The PDK used here is ASAP7 with modified .lib files: the timing, capacitance and power values were changed, while the .lef, .gds and wire RC files are unchanged. All results below are for the modified .lib, and differ from what the original PDK gives.

==> src/rtl/control_sequencer.sv <==
// control_sequencer: hardwired Moore control unit for dataPath.
// Fetch runs through T0-T2 and execute through T3-T7. The state register
// moves on the falling clock edge so every strobe is settled before the
// datapath samples it on the rising edge.
// Ports:
//   clk, reset     clock; synchronous active-low reset, sampled on negedge
//   run            1 = fetch the next instruction, 0 = pause in T0
//   mem_ready      memory finished the current read/write
//   IR             instruction register, opcode in IR[31:27]
//   PCout..Zlowin  datapath strobes
//   read, write    memory strobes
//   mdr_read       MDR source select (00 bus, 01 memory)
//   control        ALU operation code
//   Cout..GRC      register select/strobes
//   halted, busy   status
module control_sequencer #(
  parameter logic [4:0] OP_LD   = 5'd0,
  parameter logic [4:0] OP_LDI  = 5'd1,
  parameter logic [4:0] OP_ST   = 5'd2,
  parameter logic [4:0] OP_ADD  = 5'd3,
  parameter logic [4:0] OP_SUB  = 5'd4,
  parameter logic [4:0] OP_AND  = 5'd5,
  parameter logic [4:0] OP_OR   = 5'd6,
  parameter logic [4:0] OP_ADDI = 5'd12,
  parameter logic [4:0] OP_HALT = 5'd27,
  parameter logic [3:0] ALU_ADD = 4'd2,
  parameter logic [3:0] ALU_SUB = 4'd3,
  parameter logic [3:0] ALU_AND = 4'd0,
  parameter logic [3:0] ALU_OR  = 4'd1
) (
  input  logic        clk,
  input  logic        reset,
  input  logic        run,
  input  logic        mem_ready,
  input  logic [31:0] IR,
  output logic        PCout,
  output logic        Zlowout,
  output logic        MDRout,
  output logic        MARin,
  output logic        PCin,
  output logic        MDRin,
  output logic        IRin,
  output logic        Yin,
  output logic        IncPc,
  output logic        Zlowin,
  output logic        read,
  output logic        write,
  output logic [1:0]  mdr_read,
  output logic [3:0]  control,
  output logic        Cout,
  output logic        BAout,
  output logic        Rin,
  output logic        Rout,
  output logic        GRA,
  output logic        GRB,
  output logic        GRC,
  output logic        halted,
  output logic        busy
);

  // T1 is split into its first cycle and the memory-wait cycles so the PC
  // update strobes fire exactly once while the state stays a pure register.
  typedef enum logic [3:0] {
    S_RST, S_T0, S_T1, S_T1W, S_T2, S_T3, S_T4, S_T5, S_T6, S_T7, S_HALT
  } state_t;

  state_t     state, state_nx;
  logic [4:0] op;

  logic unused_ir;
  assign unused_ir = ^IR[26:0];

  logic is_ld, is_st, is_ldi, is_addi, is_alu, is_halt, is_base, known;
  logic [3:0] alu_code;

  assign is_ld   = (op == OP_LD);
  assign is_st   = (op == OP_ST);
  assign is_ldi  = (op == OP_LDI);
  assign is_addi = (op == OP_ADDI);
  assign is_alu  = (op == OP_ADD) || (op == OP_SUB) || (op == OP_AND) || (op == OP_OR);
  assign is_halt = (op == OP_HALT);
  // ld, ldi and st all form C(Rb) with the base-address path
  assign is_base = is_ld || is_ldi || is_st;
  assign known   = is_base || is_addi || is_alu;

  always_comb begin
    alu_code = ALU_ADD;
    if      (op == OP_SUB) alu_code = ALU_SUB;
    else if (op == OP_AND) alu_code = ALU_AND;
    else if (op == OP_OR)  alu_code = ALU_OR;
  end

  // The opcode is captured on the T2->T3 edge and held for the whole
  // execute phase, so IR may change underneath without effect.
  always_ff @(negedge clk) begin
    if (!reset) begin
      state <= S_RST;
      op    <= 5'd0;
    end else begin
      state <= state_nx;
      if (state == S_T2) op <= IR[31:27];
    end
  end

  always_comb begin
    state_nx = state;
    PCout = 1'b0; Zlowout = 1'b0; MDRout = 1'b0; MARin = 1'b0; PCin = 1'b0;
    MDRin = 1'b0; IRin = 1'b0; Yin = 1'b0; IncPc = 1'b0; Zlowin = 1'b0;
    read = 1'b0; write = 1'b0; mdr_read = 2'b00; control = ALU_ADD;
    Cout = 1'b0; BAout = 1'b0; Rin = 1'b0; Rout = 1'b0;
    GRA = 1'b0; GRB = 1'b0; GRC = 1'b0; halted = 1'b0; busy = 1'b0;
    case (state)
      S_RST: state_nx = S_T0;
      S_T0: begin
        // a paused sequencer keeps the datapath strobes quiet
        if (run) begin
          PCout = 1'b1; MARin = 1'b1; IncPc = 1'b1; Zlowin = 1'b1; busy = 1'b1;
          state_nx = S_T1;
        end
      end
      S_T1: begin
        Zlowout = 1'b1; PCin = 1'b1;
        read = 1'b1; MDRin = 1'b1; mdr_read = 2'b01; busy = 1'b1;
        state_nx = mem_ready ? S_T2 : S_T1W;
      end
      S_T1W: begin
        read = 1'b1; MDRin = 1'b1; mdr_read = 2'b01; busy = 1'b1;
        if (mem_ready) state_nx = S_T2;
      end
      S_T2: begin
        MDRout = 1'b1; IRin = 1'b1; busy = 1'b1;
        state_nx = S_T3;
      end
      S_T3: begin
        busy = 1'b1;
        if (is_base) begin
          GRB = 1'b1; BAout = 1'b1; Yin = 1'b1;
        end else if (is_addi || is_alu) begin
          GRB = 1'b1; Rout = 1'b1; Yin = 1'b1;
        end
        if (is_halt)    state_nx = S_HALT;
        else if (known) state_nx = S_T4;
        else            state_nx = S_T0;
      end
      S_T4: begin
        busy = 1'b1; Zlowin = 1'b1;
        if (is_alu) begin
          GRC = 1'b1; Rout = 1'b1; control = alu_code;
        end else begin
          Cout = 1'b1;
        end
        state_nx = S_T5;
      end
      S_T5: begin
        busy = 1'b1; Zlowout = 1'b1;
        if (is_ld || is_st) begin
          MARin = 1'b1; state_nx = S_T6;
        end else begin
          GRA = 1'b1; Rin = 1'b1; state_nx = S_T0;
        end
      end
      S_T6: begin
        busy = 1'b1; MDRin = 1'b1;
        if (is_ld) begin
          read = 1'b1; mdr_read = 2'b01;
          if (mem_ready) state_nx = S_T7;
        end else begin
          GRA = 1'b1; Rout = 1'b1;
          state_nx = S_T7;
        end
      end
      S_T7: begin
        busy = 1'b1;
        if (is_ld) begin
          MDRout = 1'b1; GRA = 1'b1; Rin = 1'b1;
          state_nx = S_T0;
        end else begin
          write = 1'b1;
          if (mem_ready) state_nx = S_T0;
        end
      end
      S_HALT: halted = 1'b1;
      default: state_nx = S_RST;
    endcase
  end

endmodule
==> config.mk <==
export PLATFORM = asap7
export DESIGN_NAME = control_sequencer
export DESIGN_NICKNAME = d
export VERILOG_FILES = /design/src/rtl/control_sequencer.sv
export SDC_FILE = /design/constraint.sdc
export NUM_CORES = 1
export LEC_CHECK = 0
export ABC_AREA = 1
export BUFFER_PORTS_ARGS = -buffer_cell BUFx2_ASAP7_75t_R
export CAP_MARGIN = 40
export CORE_AREA = 1 1 8.2 6.6
export CORNER = TC
export CTS_CLUSTER_DIAMETER = 25
export DETAILED_ROUTE_END_ITERATION = 8
export DIE_AREA = 0 0 9.2 7.6
export MAX_ROUTING_LAYER = M5
export PLACE_DENSITY = 0.77
export SYNTH_ARGS = -nofsm -noshare
export SYNTH_HDL_FRONTEND = slang
export SYNTH_SLANG_ARGS = --single-unit
export TC_NLDM_LIB_FILES = /design/modified/asap7sc7p5t_AO_RVT_TT_nldm_211120.lib /design/modified/asap7sc7p5t_INVBUF_RVT_TT_nldm_220122.lib /design/modified/asap7sc7p5t_OA_RVT_TT_nldm_211120.lib /design/modified/asap7sc7p5t_SIMPLE_RVT_TT_nldm_211120.lib /design/modified/asap7sc7p5t_SEQ_RVT_TT_nldm_220123.lib
==> constraint.sdc <==
# times in ps, capacitances in fF
create_clock -name clk -period 290 [get_ports clk]
set_clock_uncertainty 20 [all_clocks]
set_input_delay 29 -clock clk [delete_from_list [all_inputs] [get_ports clk]]
set_output_delay 29 -clock clk [all_outputs]
set_load 3 [all_outputs]
==> asap7_excerpts/config.mk <==
# Excerpt of asap7/config.mk
# A value set with ?= is a default, which the design's own settings replace.
export DONT_USE_CELLS          = *x1p*_ASAP7* *xp*_ASAP7*
export DONT_USE_CELLS          += SDF* ICG*
export MIN_ROUTING_LAYER       ?= M2
export MIN_CLK_ROUTING_LAYER   ?= M4
export MAX_ROUTING_LAYER       ?= M7
==> asap7_excerpts/tech.lef <==
# Excerpt of asap7/lef/asap7_tech_1x_201209.lef
LAYER M1
  TYPE ROUTING ;
  DIRECTION VERTICAL ;
  PITCH 0.036 ;
  WIDTH 0.018 ;
END M1
LAYER M2
  TYPE ROUTING ;
  DIRECTION HORIZONTAL ;
  WIDTH 0.018 ;
  PITCH 0.045 0.036 ;
END M2
LAYER M3
  TYPE ROUTING ;
  DIRECTION VERTICAL ;
  PITCH 0.036 ;
  WIDTH 0.018 ;
END M3
LAYER M4
  TYPE ROUTING ;
  DIRECTION HORIZONTAL ;
  PITCH 0.048 ;
  WIDTH 0.024 ;
END M4
LAYER M5
  TYPE ROUTING ;
  DIRECTION VERTICAL ;
  PITCH 0.048 ;
  WIDTH 0.024 ;
END M5
LAYER M6
  TYPE ROUTING ;
  DIRECTION HORIZONTAL ;
  PITCH 0.064 ;
  WIDTH 0.032 ;
END M6
LAYER M7
  TYPE ROUTING ;
  DIRECTION VERTICAL ;
  PITCH 0.064 ;
  WIDTH 0.032 ;
  TYPE ROUTING ;
  DIRECTION VERTICAL ;
END M7
# Excerpt of asap7/lef/asap7sc7p5t_28_R_1x_220121a.lef
SITE asap7sc7p5t
  CLASS CORE ;
  SIZE 0.054 BY 0.270 ;
END asap7sc7p5t
==> asap7_excerpts/setRC.tcl <==
# Excerpt of asap7/setRC.tcl
# kohm/um and fF/um, for estimates until the routed wires are extracted.
set_layer_rc -layer M2 -resistance 4.62311E-02 -capacitance 1.84542E-01
set_layer_rc -layer M3 -resistance 3.63251E-02 -capacitance 1.53955E-01
set_layer_rc -layer M4 -resistance 2.03083E-02 -capacitance 1.89434E-01
set_layer_rc -layer M5 -resistance 1.93005E-02 -capacitance 1.71593E-01
set_layer_rc -layer M6 -resistance 1.18619E-02 -capacitance 1.76146E-01
set_layer_rc -layer M7 -resistance 1.25311E-02 -capacitance 1.47030E-01
set_wire_rc -signal -resistance 3.23151E-02 -capacitance 1.73323E-01
set_wire_rc -clock -resistance 5.13971E-02 -capacitance 1.44549E-01
==> asap7_excerpts/modified/cells.lib <==
/* modified .lib (not the original values) */
/* An excerpt, not the whole library; the values are the modified ones that the flow read. It holds,
   for a selection of cell families, the type with the most total area after synthesis of run 1. The
   tables are samples, cut to their first index points. All files have the units and conditions of
   the first. Everything else is left out. */
/* /design/modified/asap7sc7p5t_AO_RVT_TT_nldm_211120.lib (modified) */
library (asap7sc7p5t_AO_RVT_TT_nldm_211120) {
  delay_model : table_lookup;
  capacitive_load_unit (1,ff);
  leakage_power_unit : "1pW";
  time_unit : "1ps";
  voltage_unit : "1V";
  nom_voltage : 0.7;
  lu_table_template (delay_template_7x7_x1) {
    variable_1 : input_net_transition;
    variable_2 : total_output_net_capacitance;
  }
  cell (AO21x1_ASAP7_75t_R) {
    area : 0.08748;
    leakage_power () {
      value : 188.066;
    }
    pin (Y) {
      direction : output;
      function : "(A1 * A2) + (B)";
      timing () {
        related_pin : "A1";
        timing_sense : positive_unate;
        timing_type : combinational;
        cell_rise (delay_template_7x7_x1) {
          index_1 ("5, 10");
          index_2 ("0.72, 1.44");
          values ( \
            "22.7185, 27.1775", \
            "24.228, 28.6849" \
          );
        }
      }
    }
    pin (A1) {
      direction : input;
      capacitance : 0.66167;
    }
    pin (A2) {
      direction : input;
      capacitance : 0.678324;
    }
    pin (B) {
      direction : input;
      capacitance : 0.679177;
    }
  }
}
/* /design/modified/asap7sc7p5t_INVBUF_RVT_TT_nldm_220122.lib (modified) */
library (asap7sc7p5t_INVBUF_RVT_TT_nldm_211120) {
  lu_table_template (delay_template_7x7_x1) {
    variable_1 : input_net_transition;
    variable_2 : total_output_net_capacitance;
  }
  cell (BUFx2_ASAP7_75t_R) {
    area : 0.0729;
    leakage_power () {
      value : 143.247;
    }
    pin (Y) {
      direction : output;
      function : "A";
      timing () {
        related_pin : "A";
        timing_sense : positive_unate;
        timing_type : combinational;
        cell_rise (delay_template_7x7_x1) {
          index_1 ("5, 10, 20");
          index_2 ("1.44, 2.88");
          values ( \
            "15.9394, 19.0601", \
            "17.6125, 20.6677", \
            "20.6532, 23.729" \
          );
        }
      }
    }
    pin (A) {
      direction : input;
      capacitance : 0.619764;
    }
  }
  cell (INVx1_ASAP7_75t_R) {
    area : 0.04374;
    leakage_power () {
      value : 76.2266;
    }
    pin (Y) {
      direction : output;
      function : "!A";
      timing () {
        related_pin : "A";
        timing_sense : negative_unate;
        timing_type : combinational;
        cell_rise (delay_template_7x7_x1) {
          index_1 ("5, 10, 20");
          index_2 ("0.72, 1.44");
          values ( \
            "5.73293, 8.16824", \
            "7.22047, 9.6412", \
            "9.62236, 12.6729" \
          );
        }
      }
    }
    pin (A) {
      direction : input;
      capacitance : 0.632327;
    }
  }
}
/* /design/modified/asap7sc7p5t_OA_RVT_TT_nldm_211120.lib (modified) */
library (asap7sc7p5t_OA_RVT_TT_nldm_211120) {
  lu_table_template (delay_template_7x7_x1) {
    variable_1 : input_net_transition;
    variable_2 : total_output_net_capacitance;
  }
  cell (OA211x2_ASAP7_75t_R) {
    area : 0.11664;
    leakage_power () {
      value : 185.382;
    }
    pin (Y) {
      direction : output;
      function : "(A1 * B * C) + (A2 * B * C)";
      timing () {
        related_pin : "A1";
        timing_sense : positive_unate;
        timing_type : combinational;
        cell_rise (delay_template_7x7_x1) {
          index_1 ("5, 10");
          index_2 ("1.44, 2.88, 5.76");
          values ( \
            "32.301, 37.4416, 46.0242", \
            "34.0311, 39.178, 47.7505" \
          );
        }
      }
    }
    pin (A1) {
      direction : input;
      capacitance : 0.400235;
    }
    pin (A2) {
      direction : input;
      capacitance : 0.423865;
    }
    pin (B) {
      direction : input;
      capacitance : 0.322926;
    }
    pin (C) {
      direction : input;
      capacitance : 0.331652;
    }
  }
}
/* /design/modified/asap7sc7p5t_SIMPLE_RVT_TT_nldm_211120.lib (modified) */
library (asap7sc7p5t_SIMPLE_RVT_TT_nldm_211120) {
  lu_table_template (delay_template_7x7_x1) {
    variable_1 : input_net_transition;
    variable_2 : total_output_net_capacitance;
  }
  power_lut_template (power_template_7x7_x1) {
    variable_1 : input_transition_time;
    variable_2 : total_output_net_capacitance;
  }
  cell (AND4x1_ASAP7_75t_R) {
    area : 0.10206;
    leakage_power () {
      value : 105.947;
    }
    pin (Y) {
      direction : output;
      function : "(A * B * C * D)";
      timing () {
        related_pin : "A";
        timing_sense : positive_unate;
        timing_type : combinational;
        cell_rise (delay_template_7x7_x1) {
          index_1 ("5, 10");
          index_2 ("0.72, 1.44, 2.88");
          values ( \
            "34.3411, 39.7199, 48.8222", \
            "35.8129, 41.2378, 50.273" \
          );
        }
      }
    }
    pin (A) {
      direction : input;
      capacitance : 0.59462;
    }
    pin (B) {
      direction : input;
      capacitance : 0.552521;
    }
    pin (C) {
      direction : input;
      capacitance : 0.549304;
    }
    pin (D) {
      direction : input;
      capacitance : 0.567779;
    }
  }
  cell (NAND2x1_ASAP7_75t_R) {
    area : 0.08748;
    leakage_power () {
      value : 90.3231;
    }
    pin (Y) {
      direction : output;
      function : "(!A) + (!B)";
      timing () {
        related_pin : "A";
        timing_sense : negative_unate;
        timing_type : combinational;
        cell_rise (delay_template_7x7_x1) {
          index_1 ("5, 10, 20");
          index_2 ("0.72, 1.44");
          values ( \
            "8.09414, 10.4062", \
            "9.43215, 11.8201", \
            "12.2855, 14.6285" \
          );
        }
      }
      internal_power () {
        related_pin : "B";
        rise_power (power_template_7x7_x1) {
          index_1 ("5, 10");
          index_2 ("0.72, 1.44, 2.88");
          values ( \
            "0.124093, 0.129029, 0.133027", \
            "0.119211, 0.123078, 0.127552" \
          );
        }
      }
    }
    pin (A) {
      direction : input;
      capacitance : 0.831754;
    }
    pin (B) {
      direction : input;
      capacitance : 0.831878;
    }
  }
  cell (NOR2x1_ASAP7_75t_R) {
    area : 0.08748;
    leakage_power () {
      value : 122.274;
    }
    pin (Y) {
      direction : output;
      function : "(!A * !B)";
      timing () {
        related_pin : "A";
        timing_sense : negative_unate;
        timing_type : combinational;
        cell_rise (delay_template_7x7_x1) {
          index_1 ("5, 10");
          index_2 ("0.72, 1.44, 2.88");
          values ( \
            "9.30614, 12.1194, 17.6615", \
            "10.8138, 13.6492, 19.2202" \
          );
        }
      }
      internal_power () {
        related_pin : "B";
        rise_power (power_template_7x7_x1) {
          index_1 ("5, 10");
          index_2 ("0.72, 1.44, 2.88");
          values ( \
            "0.148253, 0.151158, 0.153246", \
            "0.143552, 0.148023, 0.149263" \
          );
        }
      }
    }
    pin (A) {
      direction : input;
      capacitance : 0.86117;
    }
    pin (B) {
      direction : input;
      capacitance : 0.874775;
    }
  }
  cell (OR3x1_ASAP7_75t_R) {
    area : 0.08748;
    leakage_power () {
      value : 110.641;
    }
    pin (Y) {
      direction : output;
      function : "(A) + (B) + (C)";
      timing () {
        related_pin : "A";
        timing_sense : positive_unate;
        timing_type : combinational;
        cell_rise (delay_template_7x7_x1) {
          index_1 ("5, 10");
          index_2 ("0.72, 1.44, 2.88");
          values ( \
            "10.3777, 12.7647, 17.3009", \
            "11.6847, 14.0672, 18.6106" \
          );
        }
      }
    }
    pin (A) {
      direction : input;
      capacitance : 0.573764;
    }
    pin (B) {
      direction : input;
      capacitance : 0.53647;
    }
    pin (C) {
      direction : input;
      capacitance : 0.536748;
    }
  }
  cell (TIELOx1_ASAP7_75t_R) {
    area : 0.04374;
    leakage_power () {
      value : 1.78804;
    }
    pin (L) {
      direction : output;
      function : "0";
    }
  }
}
/* /design/modified/asap7sc7p5t_SEQ_RVT_TT_nldm_220123.lib (modified) */
library (asap7sc7p5t_SEQ_RVT_TT_nldm_220123) {
  lu_table_template (delay_template_7x7) {
    variable_1 : input_net_transition;
    variable_2 : total_output_net_capacitance;
  }
  power_lut_template (passive_power_template_7x1) {
    variable_1 : input_transition_time;
  }
  cell (DFFLQNx1_ASAP7_75t_R) {
    area : 0.2916;
    leakage_power () {
      value : 275.684;
    }
    pin (QN) {
      direction : output;
      function : "IQN";
      timing () {
        related_pin : "CLK";
        timing_sense : non_unate;
        timing_type : falling_edge;
        cell_rise (delay_template_7x7) {
          index_1 ("5, 10, 20");
          index_2 ("0.72, 1.44, 2.88");
          values ( \
            "55.5868, 61.5111, 71.0916", \
            "57.6382, 63.5642, 73.1474", \
            "62.0004, 67.9291, 77.5087" \
          );
        }
      }
    }
    pin (CLK) {
      direction : input;
      capacitance : 0.413467;
      internal_power () {
        when : "(!D * !QN)";
        rise_power (passive_power_template_7x1) {
          index_1 ("5, 10");
          values ( \
            "0.351836, 0.349073" \
          );
        }
      }
    }
    pin (D) {
      direction : input;
      capacitance : 0.480168;
    }
    ff (IQN,IQNN) {
      clocked_on : "!CLK";
      next_state : "!D";
    }
  }
}
The following results are with the modified .lib, not the original.
======== After elaboration in Yosys (flattened, before gate mapping) ========
Cells that the tools add are included.
word-level totals
  memories kept ........................... 0
  register bits after elaboration ......... 9
  bits in read-only memories .............. 0
  output and inout bits ................... 27
  RAM bits ................................ 0
  word-level logic and storage cells ...... 89
  input port bits ......................... 36
  latch bits .............................. 0
cells by class
  $lt $le $gt $ge ......................... 0
  bitwise logic cells ..................... 1
  $mul .................................... 0
  div/mod/pow operators ................... 0
  reductions and logical operators ........ 16
  $add $sub $neg .......................... 0
  shifts and indexed selects .............. 0
  multiplexer cells ....................... 48
  equal/unequal tests ..................... 22
operator list
  cell                                                             count
  4-bit case mux with 11 select lines                              1
  4-bit two-way mux                                                10
  1-bit two-way mux                                                23
  4-bit by 3-bit == test with 1-bit output, second input constant  4
  5-bit by 3-bit == test with 1-bit output, second input constant  3
  1-bit case mux with 2 select lines                               7
  4-bit == test, second input constant                             3
  5-bit by 2-bit == test with 1-bit output, second input constant  2
  1-bit logical OR                                                 9
  4-bit by 2-bit == test with 1-bit output, second input constant  2
  8-bit OR reduction                                               1
  2-bit two-way mux                                                3
  3-bit two-way mux                                                2
  3-bit != test, second input constant                             2
  1-bit case mux with 3 select lines                               2
  5-bit by 1-bit == test with 1-bit output, second input constant  1
  5-bit by 4-bit == test with 1-bit output, second input constant  1
  5-bit == test, second input constant                             1
  5-bit logical NOT                                                1
  5-bit AND reduction                                              1
  4-bit by 1-bit == test with 1-bit output, second input constant  1
  4-bit logical NOT                                                1
  2-bit != test, second input constant                             2
  2-bit OR reduction                                               2
  2 further kinds                                                  2

======== Logic depth before layout (Yosys ltp) ========
Gate-level depths: netlist of run 1.
  depth in word-level cells ............... 8
  mapped depth ............................ 11
  depth with buffers taken out ............ 10

======== The excerpt's cells in the synthesized netlist of run 1 ========
instances and area
  library cell                   count  area of all instances (sq um)
  NAND2x1                        34     2.974
  DFFLQNx1                       9      2.624
  NOR2x1                         20     1.750
  INVx1                          28     1.225
  OR3x1                          14     1.225
  BUFx2                          11     0.802
  OA211x2                        5      0.583
  AO21x1                         3      0.262
  AND4x1                         1      0.102
  TIELOx1                        1      0.044
  types not in the excerpt (11)  31     4.389
  all cells                      157    15.980

The following results are with the modified .lib, not the original.
==> results of run 1 <==
## through the flow
stage | setup TNS [ps] | hold WS, ps | std cells | util (%)
4_1_cts | -3543 | 80.9 | 272 | 64.5
3_3_place_gp | -2513 | 62.9 | 260 | 59.7
3_5_place_dp | -2584 | 64.6 | 260 | 59.7
2_1_floorplan | -2214 | 56.4 | 159 | -
5_1_grt | -3789 | 84.2 | 274 | 66.4
6_report | -3573 | 81.0 | 274 | 66.4
## cells by family (layout without fill, tap and decap cells)
kind of cell | Yosys count | count (layout) | synth area share, %
DFF | 9 | 9 | 16.4
and+or+nand+nor | 91 | 91 | 58.8
other | 1 | 3 | 0.274
buffers and inverters | 43 | 118 | 15.8
AOI/OAI and AO/OA | 13 | 13 | 8.76
## metal layers
metal	up-vias	track usage (%)	wire, µm
M7	-	-	0
M6	0	-	0
M5	0	1.86	7
M4	15	1.38	24
M3	72	13.8	177
M2	749	17.2	177
M1	622	-	-
## Yosys cell counts
cell type,number
BUFx2,11
OR2x2,1
OA21x2,1
INVx1,28
NAND2x1,34
NAND2x2,4
NOR2x2,4
INVx8,2
NOR3x1,1
NAND3x1,12
AO21x2,1
AO21x1,3
NOR2x1,20
INVx2,1
OR3x1,14
TIELOx1,1
BUFx6f,1
OA211x2,5
OAI21x1,3
AND4x1,1
DFFLQNx1,9
## worst max-delay path by stage
stage               slack, ps     start  endpoint  depth (start not counted)
floorplan                -137  state[1]      busy                          6
detailed placement       -128  state[3]       GRA                          6
global route             -179  state[3]      busy                          8
finish                   -169  state[0]      busy                          8
CTS                      -169  state[1]       GRA                          8
global placement         -123  state[1]       GRA                          7
## final cells by class
cell class                 count  area [µm²]
clock buffer                   4       0.292
fill                         198        12.9
inverter                      31        1.72
multi-input combinational    104        11.9
sequential                     9        2.64
tap                           40        1.17
tie                            3       0.131
timing repair buffer          83        7.70
## worst reg2reg max path, stage by stage (launching register included)
cell      delay (ps)
DFFLQNx2          81
BUFx6f            27
BUFx3             19
BUFx6f            15
OR3x1             27
BUFx3             20
OAI21x1            8
INVx1             14
NAND2x2           19
NAND2x1           11
NAND2x1           10
NOR2x1             9
## state kept, by name (all words and copies together), names as in the netlist
name	cells
state	4
op	5
## where the power goes
| part | total [mW] | switching [mW] | internal (mW) |
|---|---|---|---|
| Clock | 0.0212 | 0.0127 | 0.00849 |
| Combinational | 0.322 | 0.201 | 0.121 |
| Sequential | 0.0562 | 0.0108 | 0.0454 |
| Total | 0.399 | 0.224 | 0.175 |
## timing repair
item,CTS,global route
endpoints found under the setup margin,26,27
gates resized for setup,24,9
setup buffers,10,4
pin swaps,17,11
## layout by cell type, fill, tap and decap left out
cell      instances
BUFx3            50
NAND2x1          24
BUFx2            24
INVx1            18
NOR2x1           16
OR3x1            14
NAND2x2          14
BUFx6f           12
INVx2            11
NAND3x1          10
NOR2x2            8
DFFLQNx1          8
OA211x2           5
OAI21x1           3
TIELOx1           3
INVx8             2
NAND3x2           2
AO21x1            2
AO21x2            2
AND4x2            1
OA21x2            1
NOR3x1            1
OR2x2             1
BUFx4f            1
DFFLQNx2          1
==> results.json, run 1 <==
{
  "required_ps": 241,
  "cp-start-kind": "flop",
  "hold_end": "state[0]",
  "rrSetupSlack_ps": -4,
  "max-vdd-ir-drop_uv": 3550,
  "via_per_inst": 5.32,
  "diodes": 0,
  "grt_max_degree": 8,
  "worst-path-buf-inv": 3,
  "critPathTopFamily": "flip-flops",
  "path_max_fanout": 3,
  "die_w_um": 9.20,
  "ys_seq_area_share_pct": 16.4,
  "syn_avg_cell_area_um2": 0.102,
  "crit_top_cell": "NAND2x2",
  "cts_hold_buffers": 0,
  "num_vias": 1458,
  "reg2reg_depth": 11,
  "final_nets": 271,
  "antenna_left": 0,
  "grt_pass1_wl_um": 644,
  "r2r_start": "state[1]",
  "hold_path.class": "reg2reg",
  "drc": 0,
  "initial_core_util_pct": 41.5,
  "synthTopCellsByArea": "NAND2x1 (19%), DFFLQNx1 (16%), NAND3x1 (12%)",
  "clkSinkCount": 9,
  "syn_area_um2": 16.0,
  "grt_pass1_vias": 1468,
  "routedWlPerCell_um": 1.41,
  "placed_area_um2": 23.0,
  "cts_tree": "done",
  "hold_depth": 4,
  "slew_headroom_pct": 81.0,
  "hold_start": "state[0]",
  "power.density_mw_per_mm2": 15600,
  "cts_max_path_buffers": 2,
  "violations": "setup timing",
  "die-area_um2": 69.9,
  "critPathSlowestCell": "DFFLQNx1",
  "drt_iter0_markers": 3,
  "finalHoldViolations": 0,
  "max-cap-violations": 0,
  "cpPeakStageDelay_ps": 78,
  "crit_type": "reg2out",
  "drive_above_1_share_pct": 57.7,
  "clk_pin_slew_ps": 15,
  "rows": 20,
  "area_growth_pct": 59.9,
  "final_area_um2": 25.5,
  "ys_ff_latch": 9,
  "portBuffers": 32,
  "setup_violations": 26,
  "yosys_warnings": 1,
  "finalPower_mw": 0.399,
  "root_buffer": "BUFx2",
  "cts_made_buffers": 3,
  "ys_types": 21,
  "totalWireLength_um": 387,
  "worst_slew_pin_slew_ps": 60.8,
  "r2r_end": "state[1]",
  "ios": 63,
  "outcome": "finished with violations",
  "dr.pass1.iters": 2,
  "clk_latency_ps": 39,
  "groute.usage.overall_pct": 9.23,
  "setup_slack_ps": -169,
  "final-max-slew-violation-count": 0,
  "fp.dieH_um": 7.60,
  "dpl_worst_slack_ps": -128,
  "synth_top_cell_area_share_pct": 18.6,
  "coreArea_um2": 38.5,
  "synth_cells": 157,
  "grt_remaining_overflow": 0,
  "place.gp.congestion": 0.610,
  "yosysTopAreaCell": "NAND2x1",
  "end_kind": "output pin",
  "hpwl_um": 331,
  "rsz0062_at_grt": "yes",
  "power_leakage_nw": 34.2,
  "cp_cell_sequence": "BUFx6f, NAND2x2, NOR2x2, INVx2, NAND2x2, AO21x1, OR3x1, BUFx3",
  "cp.arrival_ps": 410,
  "htree_levels": 1
}
Power figures use the tool's default switching activity.
==> run 2, diff against run 1 <==
--- a/constraint.sdc
+++ b/constraint.sdc
@@ -5,2 +5,2 @@
 set_output_delay 29 -clock clk [all_outputs]
-set_load 3 [all_outputs]
+set_load 2 [all_outputs]
The following results are with the modified .lib, not the original.
==> run 2 against run 1 <==
- the run still ends with setup timing unresolved
- wire length shrank 7.0%
- die area is the same
- largest cell class unchanged
- clock-buffer cell count is the same
- cell area grew 0.74%
- worst hold slack lost 3.0 ps
- critical path depth is the same
- sequential power shrank 3.7%
- sequential cell count is the same
- register-to-register slack gained 8 ps
- highest routed layer unchanged
- clock power shrank 2%
- worst setup slack gained 0.83 ps
==> results.json, run 2 (synthesized netlist as in run 1, its figures left out) <==
{
  "p_switching_mw": 0.210,
  "reg2reg_depth": 12,
  "htree_levels": 1,
  "swShare_pct": 54.8,
  "whs_ps": 78.0,
  "final_cell_mix": "BUFx3 (49), NAND2x1 (24), INVx1 (18), BUFx2 (18), BUFx6f (18)",
  "power.density_mw_per_mm2": 14900,
  "crit_type": "reg2out",
  "path_max_fanout": 2,
  "rsz0062_at_grt": "yes",
  "groute.usage.overall_pct": 8.39,
  "cp-start-kind": "flop",
  "cp_cell_sequence": "BUFx3, NAND2x1, NOR2x1, INVx2, NAND2x2, AO21x1, OR3x1, BUFx3",
  "die-area_um2": 69.9,
  "hold_path.class": "reg2reg",
  "reg.largest.list": "op: 5 flops, state: 4 flops",
  "setup_violations": 24,
  "diodes": 0,
  "seqPwrFrac_pct": 14.1,
  "largest_register_ffs": 5,
  "critPathSlowestCell": "DFFLQNx1",
  "r2r_start": "state[3]",
  "dpl_worst_slack_ps": -124,
  "clk_pin_slew_ps": 14,
  "cts_hold_buffers": 0,
  "area_growth_pct": 61.0,
  "worst_slew_pin_slew_ps": 60.4,
  "max-vdd-ir-drop_uv": 4130,
  "top_register": "op",
  "grt_pass1_vias": 1350,
  "cts_made_buffers": 3,
  "coreArea_um2": 38.5,
  "grt_remaining_overflow": 0,
  "num_vias": 1421,
  "hpwl_um": 304,
  "comb_power_share_pct": 80.5,
  "place.gp.congestion": 0.598,
  "antenna_left": 0,
  "routedWlPerCell_um": 1.32,
  "crit_start": "state[2]",
  "cpPeakStageDelay_ps": 77,
  "r2r_end": "state[1]",
  "grt_max_degree": 8,
  "cts_tree": "done",
  "slew_headroom_pct": 81.1,
  "drive_above_1_share_pct": 56.2,
  "final-max-slew-violation-count": 0,
  "power_leakage_nw": 35.5,
  "setup_slack_ps": -168,
  "outcome": "finished with violations",
  "endpoint": "busy",
  "power.internal_mw": 0.173,
  "drt_iter0_markers": 7,
  "required_ps": 241,
  "final_nets": 270,
  "rows": 20,
  "finalHoldViolations": 0,
  "initial_core_util_pct": 41.5,
  "wl_m2_um": 168,
  "rrSetupSlack_ps": 4,
  "ios": 63,
  "clk_latency_ps": 38,
  "cts_max_path_buffers": 2,
  "die_w_um": 9.20,
  "totalWireLength_um": 360,
  "via_per_inst": 5.21,
  "violations": "setup timing",
  "drc": 0,
  "root_buffer": "BUFx2",
  "fp.dieH_um": 7.60,
  "crit_top_cell": "BUFx3",
  "dr.pass1.iters": 3,
  "clkSinkCount": 9,
  "max-cap-violations": 0,
  "layout_commonest_cell": "BUFx3",
  "end_kind": "output pin",
  "m3_length_um": 158,
  "grt_pass1_wl_um": 591,
  "clkPwrFrac_pct": 5.4,
  "portBuffers": 32,
  "cp.arrival_ps": 409,
  "wl_m4_um": 27
}
-- run 2: cell type report --
cell class	instances	area, µm²
tie	3	0.131
inverter	31	1.72
fill	197	12.8
tap	40	1.17
sequential	9	2.64
multi-input combinational	104	11.7
timing repair buffer	82	8.05
clock buffer	4	0.292
-- run 2: worst max-delay path: cells and delay by family, from the launching register on --
| family | cells | cell delay [ps] |
|---|---|---|
| buf+inv | 3 | 59 |
| compound gates | 1 | 29 |
| flops | 1 | 77 |
| simple gates | 4 | 60 |
-- run 2: metrics by stage --
step	power [mW]	instance area, µm²	instances	util (%)	setup TNS [ps]
3_3_place_gp	0.321	23.3	263	60.6	-2394
2_1_floorplan	0.242	16.7	159	-	-2128
6_report	0.383	25.7	273	66.9	-3355
3_5_place_dp	0.323	23.3	263	60.6	-2427
5_1_grt	0.402	25.7	273	66.9	-3558
4_1_cts	0.373	25.2	272	65.3	-3359
-- run 2: power by group through the flow --
stage / sequential, mW / combinational (mW) / clock [mW]
final: 0.0541 / 0.309 / 0.0207
after global routing: 0.0546 / 0.325 / 0.0224
after CTS: 0.0547 / 0.298 / 0.0208
after detailed placement: 0.0555 / 0.267 / 0
after global placement: 0.0551 / 0.266 / 0
after floorplan: 0.0604 / 0.181 / 0
-- run 2: routing by layer --
metal,GRT usage [%],up-vias,part of all wire (%)
M7,-,-,0
M6,-,0,0
M5,1.18,0,1.7
M4,1.61,13,7.5
M3,12.1,62,44
M2,16.2,725,47
M1,-,621,-
-- run 2: timing repair --
action                     CTS  global route
setup endpoints to repair   24            28
pin swaps                   13            13
resized for setup           34            13
setup buffers                5             6
-- run 2: how the worst min path moves through the flow --
stage	end	depth (start not counted)	slack, ps	from
after floorplan	IncPc	2	55	run
after global placement	state[0]	4	79	state[0]
after detailed placement	state[0]	4	78	state[0]
after CTS	state[0]	4	80	state[0]
after global routing	op[2]	2	81	op[2]
final	state[0]	4	78	state[0]
